Note: the PDK is modified. The flow below ran on ASAP7 with modified .lib files, in which the cells' delays, pin capacitances and power were randomly rescaled. The results are therefore not those of the original ASAP7. The other PDK files (.lef, .gds, wire RC) are unchanged.

==> config.mk <==
export PLATFORM = asap7
export DESIGN_NAME = alu_arbiter
export DESIGN_NICKNAME = d
export VERILOG_FILES = /design/src/rtl/sv_alu_ctrl_pkg.sv /design/src/rtl/alu_rr_arbiter.sv /design/src/rtl/alu_arbiter.sv
export SDC_FILE = /design/constraint.sdc
export NUM_CORES = 1
export LEC_CHECK = 0
export ABC_AREA = 1
export BC_NLDM_LIB_FILES = /design/modified/asap7sc7p5t_AO_RVT_FF_nldm_211120.lib /design/modified/asap7sc7p5t_INVBUF_RVT_FF_nldm_220122.lib /design/modified/asap7sc7p5t_OA_RVT_FF_nldm_211120.lib /design/modified/asap7sc7p5t_SIMPLE_RVT_FF_nldm_211120.lib /design/modified/asap7sc7p5t_SEQ_RVT_FF_nldm_220123.lib
export BUFFER_PORTS_ARGS = -buffer_cell BUFx4_ASAP7_75t_R
export CAP_MARGIN = 20
export CORE_ASPECT_RATIO = 0.8
export CORE_MARGIN = 1
export CORE_UTILIZATION = 50
export CORNER = BC
export DETAILED_ROUTE_END_ITERATION = 8
export PLACE_DENSITY = 0.83
export SYNTH_ARGS = -nofsm -noshare
export SYNTH_HDL_FRONTEND = slang
export SYNTH_SLANG_ARGS = --single-unit
==> constraint.sdc <==
# times in ps, capacitances in fF
create_clock -name clk -period 710 [get_ports clk]
set_clock_uncertainty 20 [all_clocks]
set_input_delay 71 -clock clk [delete_from_list [all_inputs] [get_ports clk]]
set_output_delay 71 -clock clk [all_outputs]
set_load 1 [all_outputs]
==> src/rtl/sv_alu_ctrl_pkg.sv <==
// Shared definitions for the ALU request arbiter: controller state encoding,
// ALU field widths and the bit layout of one request slice.
// A request slice is {op, movi, a, b, mem, imm} with imm at bit 0.
package sv_alu_ctrl_pkg;

  typedef enum logic [1:0] {
    StIdle,
    StIssue,
    StWait
  } state_e;

  localparam int unsigned ALU_OP_W   = 4;
  localparam int unsigned ALU_MOVI_W = 2;
  // Wide enough for up to 8 ports; also the width of the err_port output.
  localparam int unsigned PORT_IDX_W = 3;

  localparam int unsigned IMM_LSB = 0;

  function automatic int unsigned mem_lsb(int unsigned dw);
    return dw;
  endfunction

  function automatic int unsigned b_lsb(int unsigned dw);
    return 2 * dw;
  endfunction

  function automatic int unsigned a_lsb(int unsigned dw);
    return 3 * dw;
  endfunction

  function automatic int unsigned movi_lsb(int unsigned dw);
    return 4 * dw;
  endfunction

  function automatic int unsigned op_lsb(int unsigned dw);
    return 4 * dw + ALU_MOVI_W;
  endfunction

  function automatic int unsigned slice_w(int unsigned dw);
    return ALU_OP_W + ALU_MOVI_W + 4 * dw;
  endfunction

endpackage

==> src/rtl/alu_rr_arbiter.sv <==
// Combinational round-robin selector.
// Ports:
//   req  - request vector, one bit per port
//   ptr  - highest-priority port index; search runs upward and wraps to 0
//   gnt  - one-hot winner (all zero when no request)
//   idx  - winner index (0 when no request)
//   any  - at least one request present
module alu_rr_arbiter
  import sv_alu_ctrl_pkg::*;
#(
  parameter int unsigned PORTS = 4
) (
  input  logic [PORTS-1:0]      req,
  input  logic [PORT_IDX_W-1:0] ptr,
  output logic [PORTS-1:0]      gnt,
  output logic [PORT_IDX_W-1:0] idx,
  output logic                  any
);

  int unsigned j;

  always_comb begin
    gnt = '0;
    idx = '0;
    any = 1'b0;
    j   = 0;
    for (int unsigned i = 0; i < PORTS; i++) begin
      j = (32'(ptr) + i) % PORTS;
      if (!any && req[j]) begin
        any    = 1'b1;
        gnt[j] = 1'b1;
        idx    = PORT_IDX_W'(j);
      end
    end
  end

endmodule

==> src/rtl/alu_arbiter.sv <==
// Round-robin arbiter sharing one ALU among PORTS requesters, with a single
// outstanding operation and a result timeout.
// Ports:
//   clk, rst            - clock, synchronous active-high reset
//   req_vld/req_rdy     - per-port request handshake (req_rdy at most one-hot)
//   req_data            - per-port {op, movi, a, b, mem, imm}, port i in slice i
//   alu_act/alu_rdy     - operation handshake toward the ALU
//   alu_op..alu_imm     - latched operation fields
//   alu_res/alu_res_vld - ALU result return
//   res_vld/res_data    - one-cycle result strobe to the owning port, held data
//   err/err_port        - one-cycle timeout pulse and offending port
module alu_arbiter
  import sv_alu_ctrl_pkg::*;
#(
  parameter int unsigned DATA_WIDTH = 8,
  parameter int unsigned PORTS      = 4,
  parameter int unsigned TIMEOUT    = 16
) (
  input  logic                                              clk,
  input  logic                                              rst,
  input  logic [PORTS-1:0]                                  req_vld,
  output logic [PORTS-1:0]                                  req_rdy,
  input  logic [PORTS*(ALU_OP_W+ALU_MOVI_W+4*DATA_WIDTH)-1:0] req_data,
  output logic                                              alu_act,
  output logic [ALU_OP_W-1:0]                               alu_op,
  output logic [ALU_MOVI_W-1:0]                             alu_movi,
  output logic [DATA_WIDTH-1:0]                             alu_reg_a,
  output logic [DATA_WIDTH-1:0]                             alu_reg_b,
  output logic [DATA_WIDTH-1:0]                             alu_mem,
  output logic [DATA_WIDTH-1:0]                             alu_imm,
  input  logic                                              alu_rdy,
  input  logic [DATA_WIDTH-1:0]                             alu_res,
  input  logic                                              alu_res_vld,
  output logic [PORTS-1:0]                                  res_vld,
  output logic [DATA_WIDTH-1:0]                             res_data,
  output logic                                              err,
  output logic [PORT_IDX_W-1:0]                             err_port
);

  localparam int unsigned SLICE_W   = slice_w(DATA_WIDTH);
  localparam int unsigned OP_LSB    = op_lsb(DATA_WIDTH);
  localparam int unsigned MOVI_LSB  = movi_lsb(DATA_WIDTH);
  localparam int unsigned A_LSB     = a_lsb(DATA_WIDTH);
  localparam int unsigned B_LSB     = b_lsb(DATA_WIDTH);
  localparam int unsigned MEM_LSB   = mem_lsb(DATA_WIDTH);
  localparam int unsigned CNT_W     = $clog2(TIMEOUT + 1);
  localparam logic [CNT_W-1:0] CNT_LAST = CNT_W'(TIMEOUT - 1);
  localparam logic [CNT_W-1:0] CNT_SAT  = CNT_W'(TIMEOUT);

  state_e                  state;
  logic [PORT_IDX_W-1:0]   ptr;
  logic [PORT_IDX_W-1:0]   gnt;
  logic [PORT_IDX_W-1:0]   ptr_next;
  logic [CNT_W-1:0]        cnt;
  logic [PORTS-1:0]        win_gnt;
  logic [PORT_IDX_W-1:0]   win_idx;
  logic                    win_any;
  logic [SLICE_W-1:0]      win_slice;

  alu_rr_arbiter #(
    .PORTS(PORTS)
  ) u_rr (
    .req(req_vld),
    .ptr(ptr),
    .gnt(win_gnt),
    .idx(win_idx),
    .any(win_any)
  );

  // Only offered while idle; held off during reset so no accept is implied.
  assign req_rdy = (state == StIdle && !rst) ? win_gnt : '0;

  assign ptr_next = (gnt == PORT_IDX_W'(PORTS - 1)) ? '0 : gnt + PORT_IDX_W'(1);

  always_comb begin
    win_slice = '0;
    for (int unsigned i = 0; i < PORTS; i++) begin
      if (win_idx == PORT_IDX_W'(i)) win_slice = req_data[i*SLICE_W +: SLICE_W];
    end
  end

  always_ff @(posedge clk) begin
    if (rst) begin
      state     <= StIdle;
      ptr       <= '0;
      gnt       <= '0;
      cnt       <= '0;
      alu_act   <= 1'b0;
      alu_op    <= '0;
      alu_movi  <= '0;
      alu_reg_a <= '0;
      alu_reg_b <= '0;
      alu_mem   <= '0;
      alu_imm   <= '0;
      res_vld   <= '0;
      res_data  <= '0;
      err       <= 1'b0;
      err_port  <= '0;
    end else begin
      res_vld <= '0;
      err     <= 1'b0;
      unique case (state)
        StIdle: begin
          if (win_any) begin
            gnt       <= win_idx;
            alu_op    <= win_slice[OP_LSB +: ALU_OP_W];
            alu_movi  <= win_slice[MOVI_LSB +: ALU_MOVI_W];
            alu_reg_a <= win_slice[A_LSB +: DATA_WIDTH];
            alu_reg_b <= win_slice[B_LSB +: DATA_WIDTH];
            alu_mem   <= win_slice[MEM_LSB +: DATA_WIDTH];
            alu_imm   <= win_slice[IMM_LSB +: DATA_WIDTH];
            alu_act   <= 1'b1;
            state     <= StIssue;
          end
        end
        StIssue: begin
          if (alu_rdy) begin
            alu_act <= 1'b0;
            cnt     <= '0;
            state   <= StWait;
          end
        end
        StWait: begin
          // A result arriving on the last allowed cycle beats the timeout.
          if (alu_res_vld) begin
            res_vld  <= PORTS'(1) << gnt;
            res_data <= alu_res;
            ptr      <= ptr_next;
            state    <= StIdle;
          end else if (cnt == CNT_LAST) begin
            err      <= 1'b1;
            err_port <= gnt;
            ptr      <= ptr_next;
            state    <= StIdle;
          end else if (cnt != CNT_SAT) begin
            cnt <= cnt + CNT_W'(1);
          end
        end
        default: state <= StIdle;
      endcase
    end
  end

endmodule

==> asap7_excerpts/config.mk <==
# Some lines of asap7/config.mk
# A value set with ?= is a default, which the design's own settings replace.
export DONT_USE_CELLS          = *x1p*_ASAP7* *xp*_ASAP7*
export DONT_USE_CELLS          += SDF* ICG*
export MIN_ROUTING_LAYER       ?= M2
export MIN_CLK_ROUTING_LAYER   ?= M4
export MAX_ROUTING_LAYER       ?= M7
==> asap7_excerpts/tech.lef <==
# Some lines of asap7/lef/asap7_tech_1x_201209.lef
LAYER M2
  TYPE ROUTING ;
  DIRECTION HORIZONTAL ;
  WIDTH 0.018 ;
  PITCH 0.045 0.036 ;
END M2
LAYER M3
  TYPE ROUTING ;
  DIRECTION VERTICAL ;
  PITCH 0.036 ;
  WIDTH 0.018 ;
END M3
LAYER M4
  TYPE ROUTING ;
  DIRECTION HORIZONTAL ;
  PITCH 0.048 ;
  WIDTH 0.024 ;
END M4
LAYER M5
  TYPE ROUTING ;
  DIRECTION VERTICAL ;
  PITCH 0.048 ;
  WIDTH 0.024 ;
END M5
LAYER M6
  TYPE ROUTING ;
  DIRECTION HORIZONTAL ;
  PITCH 0.064 ;
  WIDTH 0.032 ;
END M6
LAYER M7
  TYPE ROUTING ;
  DIRECTION VERTICAL ;
  PITCH 0.064 ;
  WIDTH 0.032 ;
  TYPE ROUTING ;
  DIRECTION VERTICAL ;
END M7
# Some lines of asap7/lef/asap7sc7p5t_28_R_1x_220121a.lef
SITE asap7sc7p5t
  CLASS CORE ;
  SIZE 0.054 BY 0.270 ;
END asap7sc7p5t
==> asap7_excerpts/setRC.tcl <==
# Some lines of asap7/setRC.tcl
# kohm/um and fF/um, for estimates until the routed wires are extracted.
set_layer_rc -layer M2 -resistance 4.62311E-02 -capacitance 1.84542E-01
set_layer_rc -layer M3 -resistance 3.63251E-02 -capacitance 1.53955E-01
set_layer_rc -layer M4 -resistance 2.03083E-02 -capacitance 1.89434E-01
set_layer_rc -layer M5 -resistance 1.93005E-02 -capacitance 1.71593E-01
set_layer_rc -layer M6 -resistance 1.18619E-02 -capacitance 1.76146E-01
set_layer_rc -layer M7 -resistance 1.25311E-02 -capacitance 1.47030E-01
set_wire_rc -signal -resistance 3.23151E-02 -capacitance 1.73323E-01
set_wire_rc -clock -resistance 5.13971E-02 -capacitance 1.44549E-01
==> asap7_excerpts/modified/cells.lib <==
/* modified .lib (not the original values) */
/* Excerpt of the modified library that the flow read. Cells: for some kinds of gate, the type with
   the most total area after synthesis of run 1. Some cells of the worst setup path after synthesis
   of run 1 are included. Delay tables are given for some arcs of that path, cut to the rows and
   columns near its slews and loads. Further tables are examples, with their first few index points
   only. Units and nominal conditions, the same in each file, are given once. Everything else is
   left out. */
/* /design/modified/asap7sc7p5t_AO_RVT_FF_nldm_211120.lib (modified) */
library (asap7sc7p5t_AO_RVT_FF_nldm_211120) {
  delay_model : table_lookup;
  capacitive_load_unit (1,ff);
  leakage_power_unit : "1pW";
  time_unit : "1ps";
  voltage_unit : "1V";
  nom_voltage : 0.77;
  lu_table_template (delay_template_7x7_x1) {
    variable_1 : input_net_transition;
    variable_2 : total_output_net_capacitance;
  }
  cell (AO21x2_ASAP7_75t_R) {
    area : 0.10206;
    pin (Y) {
      direction : output;
      function : "(A1 * A2) + (B)";
      max_capacitance : 92.16;
      timing () {
        related_pin : "A1";
        timing_sense : positive_unate;
        timing_type : combinational;
        cell_fall (delay_template_7x7_x1) {
          index_1 ("5, 10, 20");
          index_2 ("5.76, 11.52, 23.04");
          values ( \
            "17.8053, 23.1586, 33.2172", \
            "18.8567, 24.2163, 34.2801", \
            "21.1693, 26.4022, 36.466" \
          );
        }
      }
    }
    pin (A1) {
      direction : input;
      capacitance : 0.904667;
    }
    pin (A2) {
      direction : input;
      capacitance : 0.927915;
    }
    pin (B) {
      direction : input;
      capacitance : 0.928284;
    }
  }
  cell (AOI21x1_ASAP7_75t_R) {
    area : 0.11664;
    leakage_power () {
      value : 119.573;
    }
    pin (Y) {
      direction : output;
      function : "(!A1 * !B) + (!A2 * !B)";
      max_capacitance : 23.04;
    }
    pin (A1) {
      direction : input;
      capacitance : 1.81009;
    }
    pin (A2) {
      direction : input;
      capacitance : 1.59106;
    }
    pin (B) {
      direction : input;
      capacitance : 1.81277;
    }
  }
}
/* /design/modified/asap7sc7p5t_INVBUF_RVT_FF_nldm_220122.lib (modified) */
library (asap7sc7p5t_INVBUF_RVT_FF_nldm_211120) {
  lu_table_template (delay_template_7x7_x1) {
    variable_1 : input_net_transition;
    variable_2 : total_output_net_capacitance;
  }
  power_lut_template (power_template_7x7_x1) {
    variable_1 : input_transition_time;
    variable_2 : total_output_net_capacitance;
  }
  cell (BUFx2_ASAP7_75t_R) {
    area : 0.0729;
    leakage_power () {
      value : 79.1505;
    }
    pin (Y) {
      direction : output;
      function : "A";
      max_capacitance : 92.16;
    }
    pin (A) {
      direction : input;
      capacitance : 0.68091;
    }
  }
  cell (BUFx3_ASAP7_75t_R) {
    area : 0.08748;
    pin (Y) {
      direction : output;
      function : "A";
      max_capacitance : 92.16;
      timing () {
        related_pin : "A";
        timing_sense : positive_unate;
        timing_type : combinational;
        cell_rise (delay_template_7x7_x1) {
          index_1 ("20, 40");
          index_2 ("5.76, 11.52, 23.04");
          values ( \
            "20.1905, 25.4019, 35.5864", \
            "23.8199, 29.1227, 39.2621" \
          );
        }
      }
    }
    pin (A) {
      direction : input;
      capacitance : 0.818345;
    }
  }
  cell (INVx1_ASAP7_75t_R) {
    area : 0.04374;
    leakage_power () {
      value : 36.5301;
    }
    pin (Y) {
      direction : output;
      function : "!A";
      max_capacitance : 46.08;
      timing () {
        related_pin : "A";
        timing_sense : negative_unate;
        timing_type : combinational;
        cell_rise (delay_template_7x7_x1) {
          index_1 ("5, 10, 20");
          index_2 ("0.72, 1.44, 2.88");
          values ( \
            "3.80956, 5.2581, 8.09456", \
            "4.89367, 6.49158, 9.31527", \
            "6.42789, 8.5504, 11.895" \
          );
        }
      }
      internal_power () {
        related_pin : "A";
        rise_power (power_template_7x7_x1) {
          index_1 ("5, 10, 20");
          index_2 ("0.72, 1.44");
          values ( \
            "0.224804, 0.231528", \
            "0.216448, 0.220494", \
            "0.219367, 0.220948" \
          );
        }
      }
    }
    pin (A) {
      direction : input;
      capacitance : 0.991388;
    }
  }
}
/* /design/modified/asap7sc7p5t_OA_RVT_FF_nldm_211120.lib (modified) */
library (asap7sc7p5t_OA_RVT_FF_nldm_211120) {
  lu_table_template (delay_template_7x7_x1) {
    variable_1 : input_net_transition;
    variable_2 : total_output_net_capacitance;
  }
  cell (OA21x2_ASAP7_75t_R) {
    area : 0.10206;
    leakage_power () {
      value : 114.841;
    }
    pin (Y) {
      direction : output;
      function : "(A1 * B) + (A2 * B)";
      max_capacitance : 92.16;
      timing () {
        related_pin : "A1";
        timing_sense : positive_unate;
        timing_type : combinational;
        cell_rise (delay_template_7x7_x1) {
          index_1 ("5, 10");
          index_2 ("1.44, 2.88, 5.76");
          values ( \
            "14.6755, 17.05, 21.1172", \
            "16.0468, 18.4218, 22.4859" \
          );
        }
      }
    }
    pin (A1) {
      direction : input;
      capacitance : 0.803864;
    }
    pin (A2) {
      direction : input;
      capacitance : 0.843037;
    }
    pin (B) {
      direction : input;
      capacitance : 0.827217;
    }
  }
}
/* /design/modified/asap7sc7p5t_SIMPLE_RVT_FF_nldm_211120.lib (modified) */
library (asap7sc7p5t_SIMPLE_RVT_FF_nldm_250407) {
  lu_table_template (delay_template_7x7) {
    variable_1 : input_net_transition;
    variable_2 : total_output_net_capacitance;
  }
  power_lut_template (power_template_7x7) {
    variable_1 : input_transition_time;
    variable_2 : total_output_net_capacitance;
  }
  cell (AND2x2_ASAP7_75t_R) {
    area : 0.08748;
    pin (Y) {
      direction : output;
      function : "(A * B)";
      max_capacitance : 92.16;
      timing () {
        related_pin : "B";
        timing_sense : positive_unate;
        timing_type : combinational;
        cell_rise (delay_template_7x7) {
          index_1 ("20, 40");
          index_2 ("1.44, 2.88, 5.76");
          values ( \
            "14.0055, 15.8799, 19.1439", \
            "16.65, 18.5623, 21.8642" \
          );
        }
      }
    }
    pin (A) {
      direction : input;
      capacitance : 0.627735;
    }
    pin (B) {
      direction : input;
      capacitance : 0.640482;
    }
  }
  cell (AND3x1_ASAP7_75t_R) {
    area : 0.08748;
    cell_leakage_power : 77.3788;
    leakage_power () {
      value : 77.3788;
    }
    pin (Y) {
      direction : output;
      function : "(A * B * C)";
      max_capacitance : 46.08;
    }
    pin (A) {
      direction : input;
      capacitance : 0.725187;
    }
    pin (B) {
      direction : input;
      capacitance : 0.679816;
    }
    pin (C) {
      direction : input;
      capacitance : 0.716413;
    }
  }
  cell (NAND2x1_ASAP7_75t_R) {
    area : 0.08748;
    pin (Y) {
      direction : output;
      function : "(!A) + (!B)";
      max_capacitance : 46.08;
      timing () {
        related_pin : "B";
        timing_sense : negative_unate;
        timing_type : combinational;
        cell_rise (delay_template_7x7) {
          index_1 ("5, 10");
          index_2 ("1.44, 2.88");
          values ( \
            "8.81082, 13.0138", \
            "10.5114, 14.7236" \
          );
        }
      }
    }
    pin (A) {
      direction : input;
      capacitance : 1.14372;
    }
    pin (B) {
      direction : input;
      capacitance : 1.14538;
    }
  }
  cell (NAND3x1_ASAP7_75t_R) {
    area : 0.16038;
    cell_leakage_power : 216.143;
    leakage_power () {
      value : 216.143;
    }
    pin (Y) {
      direction : output;
      function : "(!A) + (!B) + (!C)";
      max_capacitance : 46.08;
    }
    pin (A) {
      direction : input;
      capacitance : 1.50592;
    }
    pin (B) {
      direction : input;
      capacitance : 1.46488;
    }
    pin (C) {
      direction : input;
      capacitance : 1.41341;
    }
  }
  cell (NOR2x1_ASAP7_75t_R) {
    area : 0.08748;
    cell_leakage_power : 43.5793;
    leakage_power () {
      value : 43.5793;
    }
    pin (Y) {
      direction : output;
      function : "(!A * !B)";
      max_capacitance : 46.08;
      timing () {
        related_pin : "B";
        timing_sense : negative_unate;
        timing_type : combinational;
        cell_fall (delay_template_7x7) {
          index_1 ("20, 40");
          index_2 ("0.72, 1.44, 2.88");
          values ( \
            "8.9865, 11.655, 15.9225", \
            "11.3385, 14.8072, 20.4075" \
          );
        }
      }
    }
    pin (A) {
      direction : input;
      capacitance : 1.51432;
    }
    pin (B) {
      direction : input;
      capacitance : 1.53482;
    }
  }
  cell (OR3x1_ASAP7_75t_R) {
    area : 0.08748;
    cell_leakage_power : 145.613;
    leakage_power () {
      value : 145.613;
    }
    pin (Y) {
      direction : output;
      function : "(A) + (B) + (C)";
      max_capacitance : 46.08;
      timing () {
        related_pin : "A";
        timing_sense : positive_unate;
        timing_type : combinational;
        cell_rise (delay_template_7x7) {
          index_1 ("5, 10");
          index_2 ("0.72, 1.44");
          values ( \
            "7.28944, 8.80825", \
            "8.31631, 9.83704" \
          );
        }
      }
      internal_power () {
        related_pin : "C";
        rise_power (power_template_7x7) {
          index_1 ("5, 10, 20");
          index_2 ("0.72, 1.44");
          values ( \
            "0.5532, 0.571303", \
            "0.539428, 0.553823", \
            "0.526509, 0.539382" \
          );
        }
      }
    }
    pin (A) {
      direction : input;
      capacitance : 0.908636;
    }
    pin (B) {
      direction : input;
      capacitance : 0.85233;
    }
    pin (C) {
      direction : input;
      capacitance : 0.898313;
    }
  }
  cell (TIELOx1_ASAP7_75t_R) {
    area : 0.04374;
    cell_leakage_power : 1.43888;
    leakage_power () {
      value : 1.43888;
    }
    pin (L) {
      direction : output;
      function : "0";
    }
  }
  cell (XOR2x2_ASAP7_75t_R) {
    area : 0.16038;
    cell_leakage_power : 293.359;
    leakage_power () {
      value : 293.359;
    }
    pin (Y) {
      direction : output;
      function : "(A * !B) + (!A * B)";
      max_capacitance : 92.16;
      timing () {
        related_pin : "A";
        timing_sense : non_unate;
        timing_type : combinational;
        cell_rise (delay_template_7x7) {
          index_1 ("5, 10, 20");
          index_2 ("1.44, 2.88");
          values ( \
            "26.0527, 28.9684", \
            "27.7076, 30.628", \
            "30.5857, 33.5086" \
          );
        }
      }
    }
    pin (A) {
      direction : input;
      capacitance : 1.16512;
    }
    pin (B) {
      direction : input;
      capacitance : 1.26564;
    }
  }
}
/* /design/modified/asap7sc7p5t_SEQ_RVT_FF_nldm_220123.lib (modified) */
library (asap7sc7p5t_SEQ_RVT_FF_nldm_220123) {
  lu_table_template (delay_template_7x7) {
    variable_1 : input_net_transition;
    variable_2 : total_output_net_capacitance;
  }
  power_lut_template (passive_power_template_7x1) {
    variable_1 : input_transition_time;
  }
  cell (DFFHQNx1_ASAP7_75t_R) {
    area : 0.2916;
    leakage_power () {
      value : 150.698;
    }
    pin (QN) {
      direction : output;
      function : "IQN";
      max_capacitance : 46.08;
      timing () {
        related_pin : "CLK";
        timing_sense : non_unate;
        timing_type : rising_edge;
        cell_rise (delay_template_7x7) {
          index_1 ("5, 10, 20");
          index_2 ("0.72, 1.44, 2.88");
          values ( \
            "28.3541, 31.1524, 35.7276", \
            "29.6754, 32.4402, 37.0206", \
            "31.829, 34.629, 39.2034" \
          );
        }
      }
    }
    pin (CLK) {
      direction : input;
      capacitance : 0.595091;
      internal_power () {
        when : "(!D * !QN)";
        fall_power (passive_power_template_7x1) {
          index_1 ("5, 10");
          values ( \
            "0.890524, 0.883336" \
          );
        }
      }
    }
    pin (D) {
      direction : input;
      capacitance : 0.708339;
    }
    ff (IQN,IQNN) {
      clocked_on : "CLK";
      next_state : "!D";
    }
  }
}
# results with the modified .lib
[Use of the excerpt's cells after synthesis of run 1]
Instances and area
  DFFHQNx1: count 65, area 18.954 µm²
  INVx1: count 199, area 8.704 µm²
  OR3x1: count 89, area 7.786 µm²
  AOI21x1: count 50, area 5.832 µm²
  OA21x2: count 50, area 5.103 µm²
  AND3x1: count 52, area 4.549 µm²
  NAND3x1: count 27, area 4.330 µm²
  BUFx2: count 24, area 1.750 µm²
  NAND2x1: count 19, area 1.662 µm²
  AND2x2: count 12, area 1.050 µm²
  NOR2x1: count 7, area 0.612 µm²
  BUFx3: count 6, area 0.525 µm²
  XOR2x2: count 2, area 0.321 µm²
  AO21x2: count 1, area 0.102 µm²
  TIELOx1: count 1, area 0.044 µm²
  types not in the excerpt (13): count 96, area 10.075 µm²
  total: count 700, area 71.398 µm²

[Cell delays on the worst setup path before layout of run 1]
Ideal clock, no wire load.
Launch
  path kind: input to output
  input arrival: 71.0 ps
Arcs
  NAND2x1: arc B to Y, edge in and out fall to rise, input slew 0.0 ps, load 2.43 fF, arc delay 10.0 ps
  AND2x2: arc B to Y, edge in and out rise to rise, input slew 21.5 ps, load 1.78 fF, arc delay 14.7 ps
  NAND2x1: arc A to Y, edge in and out rise to fall, input slew 7.3 ps, load 4.35 fF, arc delay 14.4 ps
  AOI21x1: arc B to Y, edge in and out fall to rise, input slew 23.4 ps, load 5.99 fF, arc delay 20.0 ps
  NAND2x2: arc B to Y, edge in and out rise to fall, input slew 30.5 ps, load 3.63 fF, arc delay 13.3 ps
  AO21x2: arc A1 to Y, edge in and out fall to fall, input slew 17.4 ps, load 8.00 fF, arc delay 22.6 ps
  NAND2x2: arc A to Y, edge in and out fall to rise, input slew 17.6 ps, load 5.58 fF, arc delay 18.7 ps
  BUFx3: arc A to Y, edge in and out rise to rise, input slew 24.8 ps, load 8.67 fF, arc delay 23.7 ps
  NOR2x1: arc B to Y, edge in and out rise to fall, input slew 20.4 ps, load 1.00 fF, arc delay 10.1 ps
At the end point
  data arrival time: 218.4 ps
  required time: 619.0 ps
  slack: 400.6 ps

# results with the modified .lib
==> results of run 1 <==
through the flow:
step | instance area, um2 | hold WS (ps)
after global placement | 92.58 | 18.11
final | 95.32 | 18.20
after detailed placement | 93.22 | 18.22
after CTS | 95.32 | 18.40
after floorplan | 71.40 | 17.41
after global routing | 95.32 | 19.22
state kept, by name (all words and copies together) (netlist names):
signal / flops
alu_movi: 2
err: 1
gnt: 2
state: 2
res_data: 8
err_port: 2
res_vld: 4
ptr: 2
alu_reg_a: 8
alu_act: 1
alu_imm: 8
alu_op: 4
alu_reg_b: 8
alu_mem: 8
cnt: 5
final cells by class:
type / count / area (um2) / area share [%]
clock buffers: 12 / 1.735 / 1.820
well taps: 78 / 2.274 / 2.386
tie cells: 1 / 0.04374 / 0.04589
repair buffers: 229 / 23.84 / 25.01
multi-input cells: 389 / 39.35 / 41.28
clock inverters: 4 / 0.3645 / 0.3824
flip-flops and latches: 65 / 18.95 / 19.88
inverters: 200 / 8.763 / 9.192
cells by family (layout without fill, tap and decap cells):
logic type / Yosys count / in the layout / synth area share [%]
compound gates: 163 / 163 / 23.75
other cells: 1 / 1 / 0.06126
simple gates: 223 / 223 / 30.67
buf+inv: 245 / 445 / 18.28
flops: 65 / 65 / 26.55
xor+xnor: 3 / 3 / 0.6943
cells in the final DEF, fill, tap and decap left out:
| cell | count |
|---|---|
| OR3x1 | 89 |
| NAND2x2 | 4 |
| INVx4 | 3 |
| INVx5 | 1 |
| AO21x2 | 1 |
| BUFx16f | 4 |
| OAI21x1 | 3 |
| AOI21x1 | 50 |
| AND3x1 | 52 |
| XOR2x2 | 2 |
| OA21x2 | 50 |
| OR2x2 | 2 |
| INVx1 | 199 |
| NOR2x1 | 7 |
| NAND3x1 | 27 |
| OA211x2 | 13 |
| OR4x1 | 8 |
| AND4x1 | 1 |
| OR5x1 | 2 |
| AO21x1 | 45 |
| NAND2x1 | 19 |
| BUFx6f | 1 |
| BUFx8 | 1 |
| XNOR2x1 | 1 |
| DFFHQNx1 | 65 |
| AO32x1 | 1 |
| INVx2 | 1 |
| BUFx3 | 1 |
| AND2x2 | 12 |
| BUFx4 | 234 |
| TIELOx1 | 1 |
tightest hold or removal path, stage by stage (launching register included):
cell	delay (ps)
DFFHQNx1	34
AO21x1	12
AOI21x1	4
per-layer routing:
metal / up-vias / wire length, um / GRT usage (%)
M5: 0 / 102 / 4.189
M2: 3040 / 676 / 26.73
M1: 2614 / - / -
M6: 0 / 0 / 0
M3: 451 / 742 / 19.13
M4: 123 / 302 / 6.468
M7: - / 0 / 0
power by group through the flow:
stage	combinational, mW	clock (mW)	sequential [mW]
3_3_place_gp	0.296	0	0.224
5_1_grt	0.311	0.135	0.219
3_5_place_dp	0.299	0	0.224
2_1_floorplan	0.231	0	0.222
6_report	0.301	0.129	0.218
4_1_cts	0.300	0.130	0.218
worst max path at each step:
stage | from | to | slack (ps) | cells after the start
final | ptr[0] | req_rdy[3] | 233 | 11
after floorplan | req_vld[2] | req_rdy[2] | 401 | 9
after detailed placement | ptr[0] | req_rdy[3] | 270 | 11
after global routing | ptr[0] | req_rdy[3] | 212 | 11
after CTS | ptr[0] | req_rdy[3] | 216 | 11
after global placement | req_vld[0] | req_rdy[3] | 245 | 10
==> impl.org, run 1 <==
** Status
- Result of the run :: complete, no violations

** STA
- The final critical path takes up 67.24% of the cycle.
- Counting I/O delays and the setup requirement, the final critical path takes 477.4 ps.
- Crit path setup slack, layout :: 232.6 ps
- The number of failing hold endpoints at the final stage was 0.
- The worst pin sits at a relative slew slack of 40.64%.
- Highest Clock Rate :: 2095 MHz
- Count of endpoints failing setup in the final report :: 0
- Worst-Margin Slew :: 189.9 ps
- The number of pins exceeding their max-slew limit in the final report came to 0.
- Total Neg Setup Slack :: 0 ps
- Setup repair after global routing missed its margin :: no

** Synth
- The netlist uses 28 different library cells.
- Cell with the most instances after synthesis :: INVx1
- Number of synthesis warnings :: 1
- Mean instance size in the synthesized netlist :: 0.1020 um2
- Among all flip-flop cells after synthesis, the most frequent one is DFFHQNx1.
- In the synthesized netlist, the cells that appear most often are INVx1, OR3x1, DFFHQNx1.
- In the synthesized netlist the async set-or-reset flop fraction comes to 0%.
- Ranked by total cell area, the synthesized netlist is headed by DFFHQNx1, INVx1, OR3x1.
- The top cell type by area accounts for 26.55% of the synthesized area.
- Cell type with the largest total area after synthesis :: DFFHQNx1
- Synthesized netlist cell count :: 700
- After synthesis, flip-flops and latches occupy 26.55% of the total area.
- After synthesis the netlist holds a flip-flop and latch count of 65.
- When the netlist entered floorplanning its net count stood at roughly 870.
- The synthesized netlist occupies a cell area of ~71 um2.

** Floorplan
- For this design the top-level I/O count stands at between 200 and 250.
- The die covers 194.9 um2.
- Horizontal die dimension :: 15.36 um
- Die Ht :: between 10 and 15 um
- The initialized floorplan defines 39 standard-cell rows.
- The core region is 139.9 um2.
- Once the floorplan was initialized, standard cells occupied approximately half of the core.

** Place
- Worst slack, placed :: 270.0 ps
- The congestion estimate from routability-driven global placement came to ~0.58.
- During placement, the flow inserted port buffers numbering between 200 and 250.
- DP Cell Count :: between 900 and 1,000
- Detailed placer's ending HPWL :: 1414 um

** Power and ir drop
- In this run the static leakage power is approximately 76 nW.
- Relative contribution of combinational cells to total power :: around 47%
- Sum of internal, switching and leakage power :: 647.0 uW
- Sequential fraction of design power :: 33.6%
- Worst voltage drop across the vdd grid :: around 2400 uV
- The clock network is responsible for 19.9% of the overall power.
- Internal power component :: ~420 uW
- Psw :: roughly 230 uW
- Net switching is about a third of the power.
- Power spread over the standard cell area amounts to just under 7000 nW/um2.

** Final layout
- 0 antenna diodes ended up in the layout.
- Number of nets in the layout :: between 1,000 and 1,500
- Fraction of final layout cells with drive strength greater than 1 :: between 30 and 40%
- Number of filler cells placed in the layout :: 806
- Layout overhead on the synthesized area :: 33.51%
- For this run, the share of the core covered by cells in the final layout is 68.15%.
- Post-Layout Cell Count :: 978

** CTS
- Clock buffer count from CTS :: 9
- Count of hold-fix buffers inserted at cts :: 0
- Number of cells upsized or downsized after cts :: 0
- Setup Fix Bufs, Post-CTS :: 0
- Clock transition at the register clock pins on the worst setup and hold paths after CTS :: 20 ps
- Buffers from clock root to sink, at most :: 2
- CTS tree :: built
- For the worst-skew pair, the clock arrives at the later sink with an insertion delay of between 40 and 50 ps.
- The clock tree synthesis step divided the H-tree into 3 levels.
- Number of clock sinks seen by CTS :: 65
- Clock root buffer master :: BUFx4

** Critical path
- Endpoint of the lowest-slack register-to-register path :: alu_reg_a[3]
- Worst path bufs/invs :: 3
- CP Data Required Time :: 619 ps
- Family with the most delay on the worst path :: simple AND/OR/NAND/NOR gates
- Worst setup path class :: reg2out
- Of all nets on the critical path, the largest fanout is 36.
- Worst R2R Start :: ptr[0]
- CP max-delay cell :: DFFHQNx1
- The most numerous cell type found on the critical path is NAND2x1.
- Startpoint Class :: register
- Peak per-stage delay on the critical path :: 62 ps
- Type of element capturing the critical path :: output pin
- Setup slack of the most critical reg-to-reg path :: 327 ps
- Cells on worst reg2reg path :: 12
- Crit path arrival time :: ~390 ps
- Cell breakdown of the critical path :: INVx2 -> NAND2x1 -> AND2x2 -> NAND2x1 -> AOI21x1 -> AO21x1 -> OR2x2 -> BUFx16f -> NAND2x1 -> NOR2x1 -> BUFx4

** Routing
- Initial drt markers :: around 110
- Dividing the detail-routed wire length by the instance count gives 1.864 um.
- For this run, design rule violations remaining after detail routing come to 0.
- For this block, the routed nets add up to around 1800 um of wire.
- For this run, the detailed router's first-pass iteration total came to 3.
- Count of antenna-violating nets left after detailed routing :: 0
- In the routed layout, each cell is associated on average with a via count of between 6 and 7.
- Via count :: 6,228

** Min path
- Hold worst-path end :: alu_mem[0]
- Worst hold path depth :: 2
- Hold path startpoint :: alu_mem[0]
- Hold Path Class :: reg2reg

** Global route
- Overall overflow remaining after global route :: 0
- First-pass GRT wire length :: 2835 um
- In the global route stage, overall resource usage came out at between 10% and 20%.
- Via count of the first global-routing pass :: 5,756
- Largest net degree at the start of global routing :: 85

** Flow run
- Max-cap violation count :: 0
Power figures use the tool's default switching activity.
==> run 2: changes to the inputs <==
--- a/config.mk
+++ b/config.mk
@@ -11,10 +11,10 @@
 export CAP_MARGIN = 20
 export CORE_ASPECT_RATIO = 0.8
 export CORE_MARGIN = 1
-export CORE_UTILIZATION = 50
+export CORE_UTILIZATION = 46
 export CORNER = BC
 export DETAILED_ROUTE_END_ITERATION = 8
-export PLACE_DENSITY = 0.83
+export PLACE_DENSITY = 0.8
 export SYNTH_ARGS = -nofsm -noshare
 export SYNTH_HDL_FRONTEND = slang
 export SYNTH_SLANG_ARGS = --single-unit
==> constraint.sdc (replaced) <==
# times in ps, capacitances in fF
create_clock -name clk -period 390 [get_ports clk]
set_clock_uncertainty 20 [all_clocks]
set_input_delay 39 -clock clk [delete_from_list [all_inputs] [get_ports clk]]
set_output_delay 39 -clock clk [all_outputs]
set_load 1 [all_outputs]
# results with the modified .lib
==> run 2 against run 1 <==
Compared with the run above: worst setup slack got worse by 210 ps; die area increased by 7.4%; non-clock buffer count increased by 44; critical path depth decreased by 1; sequential power increased by 82%; first-iteration DRC count decreased by 11%; via count increased by 5.8%; wire length increased by 8.4%; sequential cell count unchanged; hold slack got worse by 13 ps; clock-buffer cell count unchanged; global-route usage about the same.
==> impl.org, run 2 (same netlist as run 1, synthesis figures left out) <==
** Critical path
- Along the worst path, the maximum fanout reaches 16.
- The worst setup path is captured at an output pin.
- Startpoint Class :: register
- For the worst setup path, the data arrival time is 309 ps.
- Worst setup path class :: reg2out
- CP Data Required Time :: 331 ps

** CTS
- Number of cells upsized or downsized after cts :: 0
- For this design, the sink count on the clock tree is between 60 and 70.
- Clock buffer count from CTS :: 9
- Clock insertion delay at the later pin of the skew report :: 49 ps
- In this run the deepest clock path goes through 2 buffers.
- The clock tree synthesis step divided the H-tree into 3 levels.
- After clock tree synthesis, the clock-pin slew on the worst setup and hold paths is 19 ps.
- CTS tree :: built
- Clock root buffer master :: BUFx4

** Final layout
- Once layout is done, the placed cells without fillers occupy 97.96 um2.
- Leaving out fill and tap cells, the most frequent cell in the layout is BUFx4.
- Once layout is complete, the utilization of the core stands at roughly two thirds.
- Number of nets in the layout :: approximately 1,100
- Layout overhead on the synthesized area :: 37.21%
- Fraction of final layout cells with drive strength greater than 1 :: 39.62%
- 0 antenna diodes ended up in the layout.
- The top cell types in the final layout, fill and taps aside, are BUFx4, INVx1, OR3x1, DFFHQNx1, AND3x1.

** Floorplan
- Total I/O pin count :: 227
- From bottom edge to top edge, the die measures 13.14 um.
- Horizontal die dimension :: between 15 and 20 um
- Die Outline Area :: 209.3 um2
- Initial Utilization :: approximately 48%
- Core outline area :: roughly 150 um2
- The floorplan has 40 rows.

** Routing
- Initial drt markers :: 99
- Total length of routed wires :: just under 2000 um
- After detailed routing, the number of vias per cell comes to 6.433.
- Iteration count of the initial detailed-routing pass :: 3
- The detail route stage leaves a number of antenna-violating nets equal to 0.
- DRC viols :: 0
- Avg WL per Cell :: 1.931 um
- The detailed router placed roughly 6,600 vias in this run.

** Global route
- Total global routing track utilization :: 11.38%
- First-pass GRT wire length :: between 3000 and 4000 um
- Largest net degree at the start of global routing :: 56
- After global routing the overflow that remains totals 0.
- Via count of the first global-routing pass :: 6,137

** STA
- Highest Clock Rate :: about 2700 MHz
- For the pin with the worst max-slew slack, the measured transition is roughly 120 ps.
- Total Neg Setup Slack :: 0 ps
- Count of endpoints failing setup in the final report :: 0
- Final-report max-slew violation count :: 0
- Of the available clock period, the critical path in the final layout requires between 90% and 100%.
- Hold violation total from the final report :: 0
- Headroom to the max-slew limit came out at a little over three fifths.
- The smallest clock period supported by the final layout is computed as about 370 ps.
- Setup repair after global routing missed its margin :: no

** Place
- Summing all placed instances gives a cell area of 93.37 um2.
- I/O Buffers :: 225
- Once detailed placement completed, the half-perimeter wirelength came to 1474 um.
- Routability-driven placement finished with a final weighted congestion of 0.5831.

** Power and ir drop
- The analysis attributes to cell leakage a power of around 77 nW.
- Power per cell area :: between 10,000 and 15,000 nW/um2
- Worst voltage drop across the vdd grid :: around 3100 uV

** Flow run
- Max-cap violations in this run came to 0.

** Status
- Result of the run :: complete, no violations

** Min path
- Hold Path Class :: in2reg
run 2: where the power goes:
| group | switching [mW] | leakage (nW) | total (mW) | internal [mW] |
|---|---|---|---|---|
| logic | 0.265 | 65.6 | 0.552 | 0.287 |
| registers | 0.0281 | 10.5 | 0.396 | 0.368 |
| clock network | 0.112 | 1.28 | 0.202 | 0.0899 |
run 2: cell type report:
class,instances,area (um2)
fillers,856,51.92
well taps,80,2.333
flip-flops and latches,65,18.95
multi-input cells,389,39.35
clock inverters,4,0.2624
tie cells,1,0.04374
repair buffers,273,26.77
clock buffers,12,1.487
inverters,200,8.763
run 2: what timing repair did:
| action | 4_1_cts | 5_1_grt |
|---|---|---|
| setup buffers | 0 | 0 |
| endpoints found under the hold margin | 39 | 0 |
| hold buffers | 39 | 0 |
run 2: worst paths after layout:
kind	start	end	slack (ps)	cells after the start
min	req_data[120]	alu_imm[6]	5	4
max reg2reg	ptr[0]	alu_reg_a[1]	53	11
min reg2reg	alu_imm[2]	alu_imm[2]	18	2
max	ptr[0]	req_rdy[2]	22	10
run 2: critical path, cell delays in order, from the launching register on:
cell and delay [ps]:
DFFHQNx1 63, INVx2 22, NAND2x1 20, AND2x2 14, NAND2x1 15, AOI21x1 21
NAND2x2 14, AO21x2 18, NAND2x2 33, NOR2x1 14, BUFx4 22
run 2: layer usage:
metal	vias up	share of wire, %	GRT usage (%)	wire length, um
M7	-	0	0	0
M6	0	0	0	0
M5	2	8.2	6.407	163
M4	164	16	5.022	308
M3	492	39	18.77	779
M2	3226	37	26.58	725
M1	2703	-	-	-
run 2: stage by stage:
step	instances	hold slack [ps]	total power [mW]	setup slack, ps
floorplan	700	17.41	0.8248	122.0
global placement	969	18.12	0.9474	61.03
detailed placement	969	18.26	0.9495	57.08
CTS	1024	3.094	1.152	20.86
global route	1024	1.591	1.184	7.564
finish	1024	4.870	1.150	22.31
==> run 3: changes to the inputs <==
--- a/config.mk
+++ b/config.mk
@@ -7,7 +7,7 @@
 export LEC_CHECK = 0
 export ABC_AREA = 1
 export BC_NLDM_LIB_FILES = /design/modified/asap7sc7p5t_AO_RVT_FF_nldm_211120.lib /design/modified/asap7sc7p5t_INVBUF_RVT_FF_nldm_220122.lib /design/modified/asap7sc7p5t_OA_RVT_FF_nldm_211120.lib /design/modified/asap7sc7p5t_SIMPLE_RVT_FF_nldm_211120.lib /design/modified/asap7sc7p5t_SEQ_RVT_FF_nldm_220123.lib
-export BUFFER_PORTS_ARGS = -buffer_cell BUFx4_ASAP7_75t_R
+export BUFFER_PORTS_ARGS = -buffer_cell BUFx2_ASAP7_75t_R
 export CAP_MARGIN = 20
 export CORE_ASPECT_RATIO = 0.8
 export CORE_MARGIN = 1
==> constraint.sdc (replaced) <==
# times in ps, capacitances in fF
create_clock -name clk -period 390 [get_ports clk]
set_clock_uncertainty 20 [all_clocks]
set_input_delay 97.5 -clock clk [delete_from_list [all_inputs] [get_ports clk]]
set_output_delay 97.5 -clock clk [all_outputs]
set_load 1 [all_outputs]
# results with the modified .lib
==> run 3 against run 2 <==
Compared with the run above: sequential power hardly changed; final area down 8.6%; die area did not move; clock power rose by 14%; total power fell by 1.2%; global-route usage decreased by 0.42 points; combinational power fell by 7.6%; worst setup slack lost 8.8 ps; fmax fell by 2.3%.
==> impl.org, run 3 (same netlist as run 1, synthesis figures left out) <==
** Critical path
- Worst setup path class :: reg2out
- Data arrives at the worst endpoint at 259 ps.
- Across all register-to-register paths, the minimum setup slack is around 23 ps.
- In this run the worst path has a maximum fanout of 7.
- CP Data Required Time :: around 270 ps
- The worst register-to-register path ends at alu_imm[5].
- In this run the critical register-to-register path is launched from ptr[0].
- STA classifies the critical path startpoint as a register.
- Measured in cells, the most critical reg-to-reg path has a length of 11.
- STA classifies the critical path endpoint as an output pin.

** STA
- The final critical path takes up 96.54% of the cycle.
- Total Neg Setup Slack :: 0 ps
- Min cycle time layout :: 376.5 ps
- Setup violations remaining at the end of the flow were counted as 0.
- Worst-Margin Slew :: 243.8 ps
- Across all setup checks in the final design, the least slack found is 13.48 ps.
- The number of failing hold endpoints at the final stage is 0.
- Highest Clock Rate :: 2656 MHz
- Final-report max-slew violation count :: 0
- Remaining max-slew budget at the tightest pin :: around a quarter
- Setup repair after global routing missed its margin :: no

** Power and ir drop
- Worst voltage drop across the vdd grid :: 3364 uV
- Cell leakage power :: ~70 nW
- In this run the power density over the cells is between 10,000 and 15,000 nW/um2.
- The design draws 1.136 mW.

** Routing
- Initial drt markers :: 77
- DRC viols :: 0
- Count of antenna-violating nets left after detailed routing :: 0
- Detailed routing inserted a total of 6,465 vias.
- Summed over all layers, the routed wires come to ~1900 um.
- Iteration count of the initial detailed-routing pass :: 3
- Vias per cell :: between 6 and 7
- Dividing the detail-routed wire length by the instance count gives roughly 1.9 um.

** Floorplan
- Once the floorplan was initialized, standard cells occupied 47.64% of the core.
- The die is about 16 um wide.
- In this run the vertical extent of the chip is 13.14 um.
- Total I/O pin count :: 227
- The die covers 209.3 um2.
- The floorplan step defined a core boundary enclosing 149.9 um2.
- The floorplan has 40 rows.

** Final layout
- Most common cell after layout, fill and taps aside :: BUFx2
- From synthesis to final layout, the design area changed by 25.34%.
- Number of antenna cells inserted :: 0
- Cells with a size suffix above 1 make up 37.61% of the layout.
- Number of nets in the layout :: roughly 1,100
- In the layout the commonest cells are BUFx2, INVx1, OR3x1, DFFHQNx1, AND3x1.

** Global route
- Entering global routing, the biggest net connects 75 pins.
- Overall overflow remaining after global route :: 0
- Via count of the first global-routing pass :: 6,007
- The first global-routing pass estimated roughly 2900 um of wire.
- Global routing consumed, over all layers together, 10.95% of the routing resources.

** CTS
- Clock root buffer master :: BUFx4
- Clock insertion delay at the later pin of the skew report :: 49 ps
- Buffers from clock root to sink, at most :: 2
- TritonCTS built the clock tree.
- CTS saw 65 sinks.
- Clock transition at the register clock pins on the worst setup and hold paths after CTS :: 20 ps
- CTS built an H-tree with a depth of 3.
- In this run, CTS created clock tree buffers numbering 9.
- Count of hold-fix buffers inserted at cts :: 0

** Min path
- Counting instances, the worst hold path has a depth of 2.
- Hold Path Class :: reg2reg
- The path with the worst hold slack has its endpoint at alu_reg_b[6].
- In this run the most critical hold path is launched from alu_reg_b[6].

** Place
- Detailed placer's ending HPWL :: 1441 um
- Routability-driven placement finished with a final weighted congestion of 0.5866.
- I/O Buffers :: 225
- OpenSTA, run right after detailed placement, puts the worst setup slack at 19.35 ps.

** Status
- The flow ran to the end, and the final reports show no timing, DRC or antenna violations.

** Flow run
- Across the run, the number of max-cap violations was 0.
## run 3: cell count changes in the layout (fill, tap and decap cells not counted), moves of 2 or more
cell / previous run / this run
INVx2: 4 / 1
BUFx3: 6 / 12
INVx3: 0 / 2
BUFx4: 234 / 9
BUFx2: 40 / 225
## run 3: repair_timing
action | CTS | global route
setup endpoints to repair | 3 | 0
gates resized for setup | 1 | 0
setup buffers | 2 | 0
## run 3: how the worst max path moves through the flow
stage | startpoint | to | slack (ps) | cells after the start
global route | ptr[1] | req_rdy[3] | 2 | 8
floorplan | req_vld[2] | req_rdy[2] | 28 | 9
finish | ptr[0] | req_rdy[3] | 13 | 10
CTS | ptr[1] | req_rdy[3] | 11 | 8
global placement | req_vld[0] | req_rdy[3] | 19 | 10
detailed placement | req_vld[0] | req_rdy[1] | 19 | 10
## run 3: metal layers
layer  vias to the layer above  wire, um  track usage (%)  part of all wire (%)
M6                           0         0                0                     0
M2                        3191       680            25.03                    36
M4                         151       302            4.984                    16
M1                        2639         -                -                     -
M5                           2       133            4.940                   7.0
M7                           -         0                0                     0
M3                         482       788            19.31                    41
## run 3: through the flow
| step | cell area [um2] | instances | hold slack [ps] | util, % |
|---|---|---|---|---|
| 2_1_floorplan | 71.40 | 700 | 17.41 | - |
| 3_3_place_gp | 87.25 | 974 | 18.18 | 58.21 |
| 3_5_place_dp | 87.25 | 974 | 18.31 | 58.21 |
| 4_1_cts | 89.49 | 992 | 18.46 | 59.71 |
| 5_1_grt | 89.49 | 992 | 19.19 | 59.71 |
| 6_report | 89.49 | 992 | 18.34 | 59.71 |
## run 3: cell type report
cell class | instances | area (um2)
clock buffer | 11 | 1.560
clock inverter | 5 | 0.4374
fill | 883 | 60.39
inverter | 200 | 8.763
multi-input combinational | 389 | 39.35
sequential | 65 | 18.97
tap | 80 | 2.333
tie | 1 | 0.04374
timing repair buffer | 241 | 18.04
## run 3: power breakdown
group | leakage [nW] | internal, mW | total [mW] | switching [mW]
Combinational | 58.2 | 0.246 | 0.510 | 0.264
Clock | 1.58 | 0.104 | 0.230 | 0.127
Sequential | 10.6 | 0.368 | 0.396 | 0.0282
Total | 70.3 | 0.718 | 1.14 | 0.419
## run 3: critical path, stage by stage, from the launching register on
cell	delay, ps
DFFHQNx2	47
INVx2	17
NAND2x1	14
AND2x2	15
NAND2x1	20
AOI21x1	18
NAND2x2	17
AOI21x1	13
NAND2x1	19
NOR2x1	10
BUFx2	17
